==> config.mk <==
export PLATFORM = ihp-sg13g2
export DESIGN_NAME = car_request_unit_flat
export DESIGN_NICKNAME = d
export VERILOG_FILES = /design/src/rtl/car_request_if.sv /design/src/rtl/car_request_unit.sv /design/src/flat_wrapper.sv
export SDC_FILE = /design/constraint.sdc
export NUM_CORES = 1
export LEC_CHECK = 0
export BUFFER_PORTS_ARGS = -buffer_cell sg13g2_buf_2
export CAP_MARGIN = 20
export CORE_MARGIN = 17
export CORE_UTILIZATION = 45
export DETAILED_ROUTE_END_ITERATION = 12
export PLACE_DENSITY = 0.66
export SLEW_MARGIN = 20
export SYNTH_ARGS = -nofsm -noshare
export SYNTH_HDL_FRONTEND = slang
export SYNTH_SLANG_ARGS = --single-unit
==> constraint.sdc <==
create_clock -name clk -period 1.8 [get_ports clk]
set_input_delay 0.09 -clock clk [delete_from_list [all_inputs] [get_ports clk]]
set_output_delay 0.09 -clock clk [all_outputs]
set_load 0.01 [all_outputs]
==> src/rtl/car_request_if.sv <==
// Signal bundle between the loop-sensor request unit and its environment:
// raw sensor and controller lamps in, request/count/fault flags out.
interface car_request_if #(
  parameter int CNT_W = 4
);
  logic             sensor_raw;
  logic             green;
  logic             yellow;
  logic             red;
  logic             car_detect;
  logic [CNT_W-1:0] car_count;
  logic             sensor_fault;
  logic             illegal_lights;

  modport master (
    output sensor_raw, green, yellow, red,
    input  car_detect, car_count, sensor_fault, illegal_lights
  );

  modport slave (
    input  sensor_raw, green, yellow, red,
    output car_detect, car_count, sensor_fault, illegal_lights
  );
endinterface

==> src/rtl/car_request_unit.sv <==
// Turns a bouncy loop-sensor line into the controller's car_detect request,
// tracks service via the lamp outputs and flags stuck sensors / bad lamp codes.
module car_request_unit #(
  parameter int DEBOUNCE_CYCLES = 4,
  parameter int STUCK_CYCLES    = 64,
  parameter int CNT_W           = 4
) (
  input logic          clk,
  input logic          reset,
  car_request_if.slave bus
);

  localparam int DW = $clog2(DEBOUNCE_CYCLES + 1);
  localparam int SW = $clog2(STUCK_CYCLES + 1);
  localparam logic [DW-1:0]    DCNT_LAST = DW'(DEBOUNCE_CYCLES - 1);
  localparam logic [SW-1:0]    SCNT_MAX  = SW'(STUCK_CYCLES);
  localparam logic [SW-1:0]    SCNT_LAST = SW'(STUCK_CYCLES - 1);
  localparam logic [CNT_W-1:0] CNT_MAX   = {CNT_W{1'b1}};
  localparam logic [CNT_W-1:0] CNT_ONE   = CNT_W'(1);
  localparam logic [CNT_W-1:0] CNT_ZERO  = {CNT_W{1'b0}};

  typedef enum logic [1:0] {
    IDLE    = 2'd0,
    PENDING = 2'd1,
    SERVED  = 2'd2
  } state_t;

  function automatic logic lamps_onehot(input logic [2:0] lamps);
    logic ok;
    case (lamps)
      3'b001:  ok = 1'b1;
      3'b010:  ok = 1'b1;
      3'b100:  ok = 1'b1;
      default: ok = 1'b0;
    endcase
    return ok;
  endfunction

  logic             s1;
  logic             s2;
  logic             filt;
  logic             filt_d;
  logic [DW-1:0]    dcnt;
  logic [SW-1:0]    scnt;
  logic             yellow_d;
  logic             green_d;
  logic             sensor_fault;
  logic             illegal_lights;
  logic             car_detect;
  logic [CNT_W-1:0] count;
  state_t           state;

  logic             arrival;
  logic             yellow_rise;
  logic             green_rise;
  logic             fault_next;
  logic [CNT_W-1:0] count_inc;
  logic [CNT_W-1:0] count_calc;
  logic [CNT_W-1:0] count_next;
  state_t           state_next;

  assign arrival     = filt & ~filt_d & ~sensor_fault;
  assign yellow_rise = bus.yellow & ~yellow_d;
  assign green_rise  = bus.green & ~green_d;
  assign count_inc   = (count == CNT_MAX) ? CNT_MAX : count + CNT_ONE;
  // The fault is declared on the same edge scnt reaches STUCK_CYCLES.
  assign fault_next  = sensor_fault | (filt & (scnt == SCNT_LAST));

  // Two-flop synchronizer and debounce filter for the raw sensor.
  always_ff @(posedge clk or posedge reset) begin
    if (reset) begin
      s1     <= 1'b0;
      s2     <= 1'b0;
      filt   <= 1'b0;
      filt_d <= 1'b0;
      dcnt   <= {DW{1'b0}};
    end else begin
      s1     <= bus.sensor_raw;
      s2     <= s1;
      filt_d <= filt;
      if (s2 == filt) begin
        dcnt <= {DW{1'b0}};
      end else if (dcnt == DCNT_LAST) begin
        filt <= s2;
        dcnt <= {DW{1'b0}};
      end else begin
        dcnt <= dcnt + DW'(1);
      end
    end
  end

  // Stuck-sensor run counter, lamp history and the two sticky flags.
  always_ff @(posedge clk or posedge reset) begin
    if (reset) begin
      scnt           <= {SW{1'b0}};
      sensor_fault   <= 1'b0;
      illegal_lights <= 1'b0;
      yellow_d       <= 1'b0;
      green_d        <= 1'b0;
    end else begin
      if (!filt) begin
        scnt <= {SW{1'b0}};
      end else if (scnt != SCNT_MAX) begin
        scnt <= scnt + SW'(1);
      end else begin
        scnt <= scnt;
      end
      sensor_fault   <= fault_next;
      illegal_lights <= illegal_lights | ~lamps_onehot({bus.green, bus.yellow, bus.red});
      yellow_d       <= bus.yellow;
      green_d        <= bus.green;
    end
  end

  // Request FSM next-state and waiting-car count.
  always_comb begin
    state_next = state;
    count_calc = count;
    case (state)
      IDLE: begin
        if (arrival) begin
          state_next = PENDING;
          count_calc = CNT_ONE;
        end else begin
          state_next = IDLE;
        end
      end
      PENDING: begin
        if (yellow_rise) begin
          state_next = SERVED;
          // A car arriving right as service starts waits for the next round.
          count_calc = arrival ? CNT_ONE : CNT_ZERO;
        end else if (arrival) begin
          count_calc = count_inc;
        end else begin
          count_calc = count;
        end
      end
      SERVED: begin
        if (arrival) begin
          count_calc = count_inc;
        end else begin
          count_calc = count;
        end
        if (green_rise) begin
          state_next = (count_calc != CNT_ZERO) ? PENDING : IDLE;
        end else begin
          state_next = SERVED;
        end
      end
      default: begin
        state_next = IDLE;
        count_calc = count;
      end
    endcase
    count_next = sensor_fault ? count : count_calc;
  end

  // State, count and the fail-safe request output.
  always_ff @(posedge clk or posedge reset) begin
    if (reset) begin
      state      <= IDLE;
      count      <= CNT_ZERO;
      car_detect <= 1'b0;
    end else begin
      state      <= state_next;
      count      <= count_next;
      car_detect <= fault_next | (state_next == PENDING);
    end
  end

  assign bus.car_detect     = car_detect;
  assign bus.car_count      = count;
  assign bus.sensor_fault   = sensor_fault;
  assign bus.illegal_lights = illegal_lights;

endmodule

==> src/flat_wrapper.sv <==
// flat-port wrapper written by rule: the top's interface ports become plain ports
module car_request_unit_flat 
#(
  parameter int DEBOUNCE_CYCLES = 4,
  parameter int STUCK_CYCLES    = 64,
  parameter int CNT_W           = 4
)
  (clk, reset, bus_sensor_raw, bus_green, bus_yellow, bus_red, bus_car_detect, bus_car_count, bus_sensor_fault, bus_illegal_lights);
  car_request_if #(.CNT_W(CNT_W)) bus_i ();
  input logic clk;
  input logic reset;
  input wire logic [$bits(bus_i.sensor_raw)-1:0] bus_sensor_raw;
  input wire logic [$bits(bus_i.green)-1:0] bus_green;
  input wire logic [$bits(bus_i.yellow)-1:0] bus_yellow;
  input wire logic [$bits(bus_i.red)-1:0] bus_red;
  output wire logic [$bits(bus_i.car_detect)-1:0] bus_car_detect;
  output wire logic [$bits(bus_i.car_count)-1:0] bus_car_count;
  output wire logic [$bits(bus_i.sensor_fault)-1:0] bus_sensor_fault;
  output wire logic [$bits(bus_i.illegal_lights)-1:0] bus_illegal_lights;
  assign bus_i.sensor_raw = bus_sensor_raw;
  assign bus_i.green = bus_green;
  assign bus_i.yellow = bus_yellow;
  assign bus_i.red = bus_red;
  assign bus_car_detect = bus_i.car_detect;
  assign bus_car_count = bus_i.car_count;
  assign bus_sensor_fault = bus_i.sensor_fault;
  assign bus_illegal_lights = bus_i.illegal_lights;
  car_request_unit #(.DEBOUNCE_CYCLES(DEBOUNCE_CYCLES), .STUCK_CYCLES(STUCK_CYCLES), .CNT_W(CNT_W)) u_core (.clk(clk), .reset(reset), .bus(bus_i));
endmodule
* Word level (Yosys, flattened, before mapping)
Index checks and enable logic that the tools add are counted.
** Storage, ports and cells
- Bits in registers :: 25
- Input bits :: 6
- Output and inout bits :: 7
- Logic and storage cells :: 66
** Cells by class
- $add $sub $neg :: 3
- Equal/unequal tests :: 13
- Mux-type cells :: 17
- Bitwise gates (word level) :: 14
- Reductions and logical operators :: 6
** Operator list (number)
- $mux 4 :: 5
- $mux 7 :: 2
- $pmux 4 s3 :: 1
- $add 7x1->7 const B :: 1
- $eq 7x6->1 const B :: 1
- $ne 7x7->1 const B :: 1
- $eq 3x2->1 const B :: 2
- $mux 3 :: 2
- $not 1->1 :: 6
- $pmux 2 s3 :: 1
- $and 1x1->1 :: 5
- $add 4x1->4 const B :: 1
- $eq 2x1->1 const B :: 2
- $eq 4x4->1 const B :: 1
- $mux 1 :: 4
- $mux 2 :: 2
- $reduce_bool 4->1 :: 1
- $add 3x1->3 const B :: 1
- $eq 3x1->1 const B :: 1
- $eq 3x3->1 const B :: 1
- $or 1x1->1 :: 3
- $reduce_and 3->1 :: 1
- $reduce_bool 3->1 :: 1
- $reduce_or 3->1 :: 1
- other kinds (6) :: 6

* Logic depth before layout (Yosys ltp)
Gate-level depths: netlist (run 1).
- Depth after elaboration :: 11
- Gate-level depth with buffers :: 5
- Depth with buffers taken out :: 4

* Least setup slack after synthesis (run 1)
No wires, ideal clock.
- Kind :: reg-to-reg
- Start :: reg u_core.scnt[0]
- End :: reg u_core.car_detect (netlist: u_core.bus.car_detect)
- Setup time :: 119 ps
- Data arrival time :: 748 ps
- Required time :: 1681 ps
- Setup slack :: 933 ps
- Cell stages (with the launch flop) :: 5
- Buffers on the path :: 0
- Period minus slack after synthesis :: 867 ps
- Cells stage by stage :: dfrbpq_1 -> nand4_1 -> nor4_2 -> or2_2 -> nand3b_1
** Between the ends
- Cells in the longest elaborated chain, start to end :: 4
** Ends and longest elaborated chain
- from (decl) :: RTL line car_request_unit.sv:44 : logic [SW-1:0] scnt;
- from (signal assigned) :: RTL line car_request_unit.sv:95 : scnt <= {SW{1'b0}};
- from (signal assigned) :: RTL line car_request_unit.sv:102 : scnt <= {SW{1'b0}};
- from (signal assigned) :: RTL line car_request_unit.sv:104 : scnt <= scnt + SW'(1);
- $eq 7x6->1 :: RTL line car_request_unit.sv:67 : assign fault_next = sensor_fault | (filt & (scnt == SCNT_LAST));
- $and 1x1->1 :: RTL line car_request_unit.sv:67
- $or 1x1->1 :: RTL line car_request_unit.sv:67
- via u_core.fault_next :: RTL line car_request_unit.sv:56 : logic fault_next;
- $or 1x1->1 :: RTL line car_request_unit.sv:168 : car_detect <= fault_next | (state_next == PENDING);
- to (signal assigned) :: RTL line car_request_unit.sv:168
- to (decl) :: RTL line car_request_unit.sv:49 : logic car_detect;
The timed path passes the listed nets, and every way through them passes these cells.
A chain may end at the register's enable or synchronous reset.

* Worst setup path after layout (run 1)
- Start :: reg u_core.filt
- End :: reg u_core.count[3] (netlist: u_core.bus.car_count[3])
** Between the ends
- Cells in the longest elaborated chain, start to end :: 5
- Elaborated cells on any way between the ends :: 8
** Ends and longest elaborated chain
- from (decl) :: RTL line car_request_unit.sv:41 : logic filt;
- from (signal assigned) :: RTL line car_request_unit.sv:74 : filt <= 1'b0;
- from (signal assigned) :: RTL line car_request_unit.sv:84 : filt <= s2;
- $and 1x1->1 * (2 in series) :: RTL line car_request_unit.sv:62 : assign arrival = filt & ~filt_d & ~sensor_fault;
- $mux 4 :: RTL line car_request_unit.sv:140 : if (arrival) begin
- $mux 4 (on tied branches)
- $pmux 4 s3 :: RTL line car_request_unit.sv:119 : case (state)
- to (signal assigned) :: RTL line car_request_unit.sv:167 : count <= count_next;
- to (decl) :: RTL line car_request_unit.sv:50 : logic [CNT_W-1:0] count;
Every way passes the cells marked *; elsewhere a longest branch is shown, timed or not. The select of a mux whose other input is x is not followed.

==> impl_metrics.csv, run 1 <==
group,metric,value,unit
finish,fillers,246,
critical_path,cp-start-kind,"flop",
critical_path,end_kind,"flop",
sta,grt_setup_unrepaired,"no",
synth,syn_area_per_cell,18.0,um^2
finish,fin_nets,147,
finish,instances_no_fill,142,
finish,drive_above_1_share,0.148,
min_path,min_from,"bus_red",
grt,overflow,0,
synth,ys_seq_area_frac,0.585,
detailed_routing,vias_per_cell,5.92,
synth,synth_cell_types,24,
critical_path,r2r-start,"u_core.filt",
critical_path,worstPathArrival,1090,ps
sta,min_period,1010,ps
min_path,min_path_type,"in2reg",
floorplanning,die_h,102,um
floorplanning,initial_core_util,0.481,
synth,ys_top_cells_by_area,"dfrbpq_1 59%, nor2_1 4.5%, o21ai_1 3.9%, nand2b_1 3.5%, xnor2_1 3.5%",
floorplanning,boundaryPins,13,
detailed_routing,antenna_left,0,
power_and_ir_drop,power.total,0.00148,W
sta,slew_violations,0,
run_status,status,"complete, no violations",
synth,syn-instance-count,116,
synth,syn_nets,122,
floorplanning,core_area,4350,um^2
synth,ys_warn_count,1,
sta,final-hold-violation-count,0,
power_and_ir_drop,irDropWorstVdd,0.00952,V
grt,grt_pass1_wl,4.75,mm
critical_path,path_max_fanout,8,
placed_design,gp_congestion,0.475,
detailed_routing,drc,0,
finish,syn2layout_area_growth,11.3,%
grt,grt_max_degree,9,
grt,grt_pass1_vias,862,
detailed_routing,firstDrtPassIters,4,
power_and_ir_drop,p_leak,136,nW
finish,finalInstanceArea,2330,um^2
clock_tree,numCtsBuffers,5,
floorplanning,fp-row-count,17,
detailed_routing,num_vias,841,
clock_tree,htree_levels,2,
placed_design,place_inst,131,
critical_path,path_cells,"nor2b_1 -> and2_1 -> nand4_1 -> a22oi_1",
clock_tree,clockBufferDepth,2,
floorplanning,fp.dieW,102,um
job,max-cap-violations,0,
finish,register_area,1220,um^2
finish,post-route-util,0.535,
critical_path,cpPeakStageDelay,270,ps
critical_path,critPathBufInv,0,
sta,finalCritPeriodShare,0.559,
critical_path,slowest_stage,"dfrbpq_1",
grt,grtUsageTotal,0.0414,
placed_design,io_buffers,12,
critical_path,crit_family,"simple AND/OR/NAND/NOR gates",
placed_design,dpl-instance-area,2220,um^2
sta,tightest_slew,256,ps
sta,tns,0,ps
detailed_routing,routed_wl,2.87,mm
sta,fin_skew,5.68,ps
floorplanning,dieArea,10400,um^2
clock_tree,cts_sinks,25,
synth,ys_ff_latch,25,
finish,antenna_cells,0,
synth,syn_area,2090,um^2
detailed_routing,wl_per_cell,20.2,um
finish,multiInputGateArea,815,um^2
clock_tree,root_buffer,"buf_2",
clock_tree,cts_tree,"built",
sta,relSlewSlack,0.898,
floorplanning,nWellTaps,0,
grt,antenna_found_initial,0,
critical_path,worst_setup_path_startpoint,"u_core.filt",
detailed_routing,detailedRoute.firstIterationViolations,27,
placed_design,dp_hpwl,2.13,mm
synth,synth_top_area_cell,"dfrbpq_1",
power_and_ir_drop,power_density,637,nW/um^2
clock_tree,postCtsSetupBuffers,0,
clock_tree,clk_pin_slew,80,ps
sta,setup_violations,0,
critical_path,criticalPathCategory,"reg2reg",
sta,fmax,994,MHz
clock_tree,insertion_delay,210,ps
sta,drv_fanout,0,
critical_path,critPathRequiredTime,1880,ps
synth,synth_top_area_share,0.585,
## metrics by stage
step	setup slack (ps)	hold WS [ps]
2_1_floorplan	933	122
3_3_place_gp	847	182
3_5_place_dp	812	182
4_1_cts	792	152
5_1_grt	696	153
6_report	794	156
## routing by layer
metal | track usage | wire length, um | vias up
Metal1 | - | - | 465
Metal2 | 0.102 | 1520 | 360
Metal3 | 0.0678 | 1300 | 16
Metal4 | 0 | 44 | 0
Metal5 | 0 | 0 | -
## registers in the layout (all words and copies together), names as in the netlist
register,count
u_core.bus.sensor_fault,1
u_core.scnt,7
u_core.s1,1
u_core.s2,1
u_core.state,2
u_core.dcnt,3
u_core.bus.car_detect,1
u_core.green_d,1
u_core.filt,1
u_core.bus.illegal_lights,1
u_core.bus.car_count,4
u_core.yellow_d,1
u_core.filt_d,1
## Yosys cell counts (all sizes together)
library cell	number
a21o	1
a21oi	4
a22oi	3
and2	2
buf	1
dfrbpq	25
inv	7
mux2	1
nand2	8
nand2b	8
nand3	5
nand3b	1
nand4	5
nor2	13
nor2b	4
nor3	3
nor4	4
o21ai	9
or2	4
xnor2	5
xor2	3
## cell families after synthesis
group | Yosys count | synth area share
AO/OA/AOI/OAI | 17 | 0.0806
XOR/XNOR | 8 | 0.0555
buffers and inverters | 8 | 0.0252
flip-flops | 25 | 0.585
multiplexers | 1 | 0.00867
AND/OR/NAND/NOR | 57 | 0.245
## final cells by class
type	count	area share
clock buffer	5	0.0195
multi-input combinational	83	0.350
inverter	7	0.0164
sequential	25	0.526
timing repair buffer	19	0.0811
clock inverter	3	0.00701
## cell usage in the layout (no fill, tap or decap), drive strengths merged, types with 4 or more instances in the layout
| cell | instances |
|---|---|
| nand4 | 5 |
| a21oi | 4 |
| nand2 | 8 |
| or2 | 4 |
| nor4 | 4 |
| nand2b | 8 |
| dfrbpq | 25 |
| inv | 10 |
| buf | 21 |
| o21ai | 9 |
| nor2 | 13 |
| xnor2 | 5 |
| nand3 | 5 |
| nor2b | 4 |
## report_power, final
part	internal [W]	switching, W	total, W
Clock	0.0000609	0.000115	0.000176
Combinational	0.000146	0.000179	0.000325
Sequential	0.000904	0.0000786	0.000983
## worst register-to-register path: stages (launching register included)
cell,delay (ps)
dfrbpq_1,270
nor2b_1,240
and2_1,160
nand4_1,120
a22oi_1,100
## worst paths after layout
check,to,slack (ps),cells past startpoint
worst max-delay path,u_core.bus.car_count[3],790,4
worst min-delay path,u_core.bus.illegal_lights,160,4
worst max register to register,u_core.bus.car_count[3],790,4
worst min register to register,u_core.s2,200,0
max in group asynchronous,u_core.scnt[5],1130,4
min in group asynchronous,u_core.s1,250,2
## repair_timing
| item | 4_1_cts | 5_1_grt |
|---|---|---|
| hold buffers | 3 | 0 |
| gates resized for setup | 0 | 0 |
| endpoints found under the hold margin | 3 | 0 |
Note: power is estimated with default switching activity, not from simulation.
==> run 2, diff against run 1 <==
- clock period: 1.8 -> 1.1 ns (I/O delays scaled with it)
==> impl_metrics.csv, run 2 (synthesis gave the netlist of run 1 again) <==
group,metric,value,unit
clock_tree,insertion_delay,200,ps
critical_path,reg2reg_depth,4,
finish,syn2layout_area_growth,11.9,%
sta,relSlewSlack,0.917,
detailed_routing,vias_per_cell,5.94,
finish,fillers,236,
finish,fin_nets,149,
grt,grt_pass1_wl,4.78,mm
floorplanning,die_h,102,um
critical_path,cpPeakStageDelay,270,ps
finish,antenna_cells,0,
floorplanning,boundaryPins,13,
finish,drive_above_1_share,0.139,
finish,final_cell_mix,"25 x dfrbpq_1, 17 x buf_2, 13 x nor2_1, 10 x inv_1, 9 x o21ai_1",
job,max-cap-violations,0,
critical_path,slowest_stage,"dfrbpq_1",
placed_design,gp_congestion,0.474,
critical_path,critPathRequiredTime,1180,ps
power_and_ir_drop,irDropWorstVdd,0.00845,V
critical_path,end_kind,"flop",
finish,layout_commonest_cell,"dfrbpq_1",
sta,setup_violations,0,
min_path,holdPathEnd,"u_core.bus.illegal_lights",
finish,register_area,1220,um^2
power_and_ir_drop,power_density,1030,nW/um^2
critical_path,cp-start-kind,"flop",
sta,slew_violations,0,
detailed_routing,detailedRoute.firstIterationViolations,42,
clock_tree,clk_pin_slew,70,ps
floorplanning,fp.dieW,102,um
floorplanning,fp-row-count,17,
detailed_routing,firstDrtPassIters,4,
detailed_routing,wl_per_cell,19.0,um
finish,multiInputGateArea,815,um^2
sta,min_period,993,ps
power_and_ir_drop,p_leak,137,nW
critical_path,r2r-start,"u_core.filt",
grt,grt_max_degree,9,
critical_path,path_cells,"nor2b_1 -> and2_1 -> nand4_1 -> a22oi_1",
sta,drv_fanout,0,
clock_tree,clockBufferDepth,2,
detailed_routing,drc,0,
floorplanning,nWellTaps,0,
min_path,min_from,"bus_red",
clock_tree,root_buffer,"buf_2",
grt,overflow,0,
detailed_routing,antenna_left,0,
floorplanning,initial_core_util,0.481,
placed_design,dp_hpwl,2.03,mm
sta,fmax,1010,MHz
critical_path,path_max_fanout,8,
min_path,holdPathStages,4,
sta,finalCritPeriodShare,0.902,
finish,largest_register_ffs,7,
critical_path,timing.rr.end,"u_core.bus.car_count[3]",
run_status,status,"complete, no violations",
sta,tightest_slew,208,ps
floorplanning,core_area,4350,um^2
grt,grtUsageTotal,0.0408,
critical_path,r2r_setup_slack,110,ps
clock_tree,cts_tree,"built",
clock_tree,numCtsBuffers,5,
detailed_routing,routed_wl,2.73,mm
critical_path,worstPathArrival,1070,ps
sta,final-hold-violation-count,0,
clock_tree,htree_levels,2,
grt,grt_pass1_vias,874,
finish,regMostFlops,"u_core.scnt",
critical_path,critPathBufInv,0,
detailed_routing,num_vias,856,
grt,antenna_found_initial,0,
sta,tns,0,ps
min_path,min_path_type,"in2reg",
sta,fin_skew,4.51,ps
clock_tree,cts_sinks,25,
finish,post-route-util,0.538,
placed_design,io_buffers,12,
sta,grt_setup_unrepaired,"no",
floorplanning,dieArea,10400,um^2
critical_path,criticalPathCategory,"reg2reg",
critical_path,crit_family,"simple AND/OR/NAND/NOR gates",
==> run 2: cell types whose count changed in the layout (fill, tap and decap cells not counted) <==
cell	delta
buf_2	-1
buf_1	+3
==> run 2: worst register-to-register path, delay by kind of cell, from the launching register on <==
family          cells  stage delay (ps)
compound gates      1               90
flops               1              270
simple gates        3              510
==> run 2: worst max path at each step <==
stage                          startpoint                 endpoint  slack [ps]  cells after the start
after floorplan            u_core.scnt[0]    u_core.bus.car_detect         230                      4
after CTS                     u_core.filt  u_core.bus.car_count[3]         110                      4
after detailed placement      u_core.filt  u_core.bus.car_count[3]         120                      4
after global routing          u_core.filt  u_core.bus.car_count[3]          20                      4
after global placement    u_core.state[0]  u_core.bus.car_count[0]         170                      4
final                         u_core.filt  u_core.bus.car_count[3]         110                      4
==> run 2: what timing repair did <==
action                    4_1_cts  5_1_grt
resized for setup               0        0
setup buffers                   0        0
hold endpoints to repair        3        0
hold buffers                    3        0
==> run 2: final cells by class <==
class / count / area share
Sequential cell: 25 / 0.523
Inverter: 7 / 0.0163
Clock inverter: 3 / 0.00698
Clock buffer: 5 / 0.0194
Timing Repair Buffer: 21 / 0.0860
Multi-Input combinational cell: 83 / 0.348
==> run 2: layer usage <==
| layer | global-route usage | wire [um] | vias to the layer above |
|---|---|---|---|
| Metal1 | - | - | 469 |
| Metal2 | 0.0980 | 1420 | 369 |
| Metal3 | 0.0689 | 1260 | 15 |
| Metal4 | 0 | 39 | 3 |
| Metal5 | 0 | 22 | - |
==> run 2: through the flow <==
step,cells,setup WS [ps],power [W],cell area [um^2],hold WS (ps)
2_1_floorplan,116,233,0.00200,2090,87.2
3_3_place_gp,133,173,0.00214,2230,146
3_5_place_dp,133,125,0.00215,2230,147
4_1_cts,144,106,0.00243,2340,125
5_1_grt,144,17.5,0.00255,2340,147
6_report,144,107,0.00242,2340,133
==> run 2: report_power, final <==
part	switching (W)	total, W	internal (W)
combinational	0.000281	0.000519	0.000238
clock	0.000186	0.000286	0.0000996
sequential	0.000131	0.00161	0.00148
total	0.000598	0.00242	0.00182
==> run 3, diff against run 2 <==
- CELL_PAD_IN_SITES_DETAIL_PLACEMENT: unset -> 1
- CELL_PAD_IN_SITES_GLOBAL_PLACEMENT: unset -> 1
- PLACE_DENSITY: 0.66 -> unset
- PLACE_DENSITY_LB_ADDON: unset -> 0.1
==> impl_metrics.csv, run 3 (synthesis gave the netlist of run 1 again) <==
group,metric,value,unit
critical_path,critPathRequiredTime,1170,ps
clock_tree,cts_sinks,25,
critical_path,path_cells,"nand2b_1 -> o21ai_1 -> o21ai_1 -> a22oi_1",
clock_tree,htree_levels,2,
critical_path,worstPathArrival,1040,ps
finish,layout_commonest_cell,"dfrbpq_1",
placed_design,gp_congestion,0.490,
grt,overflow,0,
placed_design,place_inst,134,
critical_path,path_common_cell,"o21ai_1",
detailed_routing,metal3_length,1.52,mm
critical_path,r2r_setup_slack,140,ps
detailed_routing,drc,0,
detailed_routing,wl_metal2,1.87,mm
floorplanning,dieArea,10400,um^2
finish,antenna_cells,0,
finish,fin_nets,150,
power_and_ir_drop,p_sw,0.000644,W
critical_path,reg2reg_depth,4,
sta,setup_violations,0,
finish,syn2layout_area_growth,12.3,%
detailed_routing,dr_wl_metal4,21,um
sta,drv_fanout,0,
floorplanning,fp.dieW,102,um
sta,slew_violations,0,
detailed_routing,num_vias,869,
placed_design,dp_hpwl,2.54,mm
clock_tree,cts_resized,0,
run_status,status,"complete, no violations",
power_and_ir_drop,power_density,1050,nW/um^2
critical_path,end_kind,"flop",
placed_design,io_buffers,12,
power_and_ir_drop,p_leak,123,nW
sta,min_period,963,ps
floorplanning,fp-row-count,17,
min_path,min_path_type,"in2reg",
floorplanning,nWellTaps,0,
detailed_routing,wl_per_cell,23.5,um
min_path,min_from,"bus_red",
grt,grt_pass1_vias,984,
floorplanning,boundaryPins,13,
floorplanning,core_area,4350,um^2
critical_path,crit_family,"compound AO/OA/AOI/OAI gates",
finish,regMostFlops,"u_core.scnt",
critical_path,worst_setup_path_startpoint,"u_core.state[0]",
critical_path,slowest_stage,"dfrbpq_1",
clock_tree,numCtsBuffers,5,
detailed_routing,vias_per_cell,5.99,
floorplanning,die_h,102,um
critical_path,path_max_fanout,7,
finish,multiInputGateArea,815,um^2
clock_tree,cts_tree,"built",
detailed_routing,routed_wl,3.40,mm
sta,fin_skew,6.52,ps
floorplanning,initial_core_util,0.481,
sta,fmax,1040,MHz
sta,tightest_slew,227,ps
grt,antenna_found_initial,0,
finish,drive_above_1_share,0.145,
grt,grt_max_degree,9,
sta,finalCritPeriodShare,0.876,
power_and_ir_drop,irDropWorstVdd,0.0122,V
finish,instances_no_fill,145,
power_and_ir_drop,switching_share,0.261,
finish,register_area,1220,um^2
clock_tree,clockBufferDepth,2,
power_and_ir_drop,p_int,0.00183,W
critical_path,criticalPathCategory,"reg2reg",
clock_tree,clk_pin_slew,80,ps
critical_path,cpPeakStageDelay,260,ps
grt,grt_pass1_wl,5.89,mm
critical_path,cp-start-kind,"flop",
detailed_routing,antenna_left,0,
critical_path,crit_cells,4,
critical_path,critPathBufInv,0,
sta,grt_setup_unrepaired,"no",
power_and_ir_drop,seqPwrFrac,0.647,
clock_tree,root_buffer,"buf_2",
sta,tns,0,ps
critical_path,critPathCapture,"u_core.bus.car_count[2]",
clock_tree,insertion_delay,210,ps
power_and_ir_drop,power_frac_comb,0.236,
sta,final-hold-violation-count,0,
sta,relSlewSlack,0.909,
critical_path,timing.rr.end,"u_core.bus.car_count[2]",
detailed_routing,firstDrtPassIters,4,
grt,grtUsageTotal,0.0510,
detailed_routing,detailedRoute.firstIterationViolations,26,
critical_path,r2r-start,"u_core.state[0]",
job,max-cap-violations,0,
power_and_ir_drop,clockPowerShare,0.117,
finish,largest_register_ffs,7,
finish,fillers,285,
finish,final_cell_mix,"25 x dfrbpq_1, 18 x buf_2, 13 x nor2_1, 10 x inv_1, 9 x o21ai_1",
-- run 3: what timing repair did --
action	in CTS	in global routing
endpoints found under the hold margin	3	0
setup buffers	0	0
setup endpoints to repair	0	0
hold buffers	3	0
-- run 3: layout make-up --
class / instances / share of cell area
Sequential cell: 25 / 0.521
Multi-Input combinational cell: 83 / 0.347
Timing Repair Buffer: 22 / 0.0896
Clock buffer: 5 / 0.0193
Inverter: 7 / 0.0162
Clock inverter: 3 / 0.00695
-- run 3: through the flow --
step | hold WS (ps) | setup slack [ps] | total power [W] | area, um^2 | utilization
2_1_floorplan | 87.2 | 233 | 0.00200 | 2090 | -
3_3_place_gp | 148 | 215 | 0.00217 | 2240 | 0.515
3_5_place_dp | 150 | 181 | 0.00220 | 2240 | 0.515
4_1_cts | 112 | 131 | 0.00249 | 2350 | 0.540
5_1_grt | 119 | 13.6 | 0.00261 | 2350 | 0.540
6_report | 124 | 137 | 0.00247 | 2350 | 0.540
-- run 3: worst min-delay path by stage --
stage / endpoint / cells past startpoint / slack (ps)
final: u_core.bus.illegal_lights / 4 / 120
after detailed placement: u_core.s1 / 1 / 150
after global placement: u_core.s1 / 1 / 150
after floorplan: u_core.green_d / 0 / 90
after CTS: u_core.bus.illegal_lights / 4 / 110
after global routing: u_core.bus.illegal_lights / 4 / 120
-- run 3: power by group through the flow --
stage / registers (W) / clock network, W / logic [W]
after floorplan: 0.00162 / 0 / 0.000384
after global placement: 0.00161 / 0 / 0.000552
after detailed placement: 0.00162 / 0 / 0.000577
after CTS: 0.00160 / 0.000304 / 0.000592
after global routing: 0.00161 / 0.000334 / 0.000664
final: 0.00160 / 0.000290 / 0.000584
-- run 3: per-layer routing --
metal   vias up  part of all wire  global-route usage
Metal2      394              0.55               0.129
Metal5        -                 0                   0
Metal1      469                 -                   -
Metal3        6              0.45              0.0815
Metal4        0            0.0062                   0
-- run 3: worst register-to-register path, stage by stage (launching register included) --
cell and delay [ps]:
dfrbpq_1 260, nand2b_1 120, o21ai_1 220, o21ai_1 110, a22oi_1 110
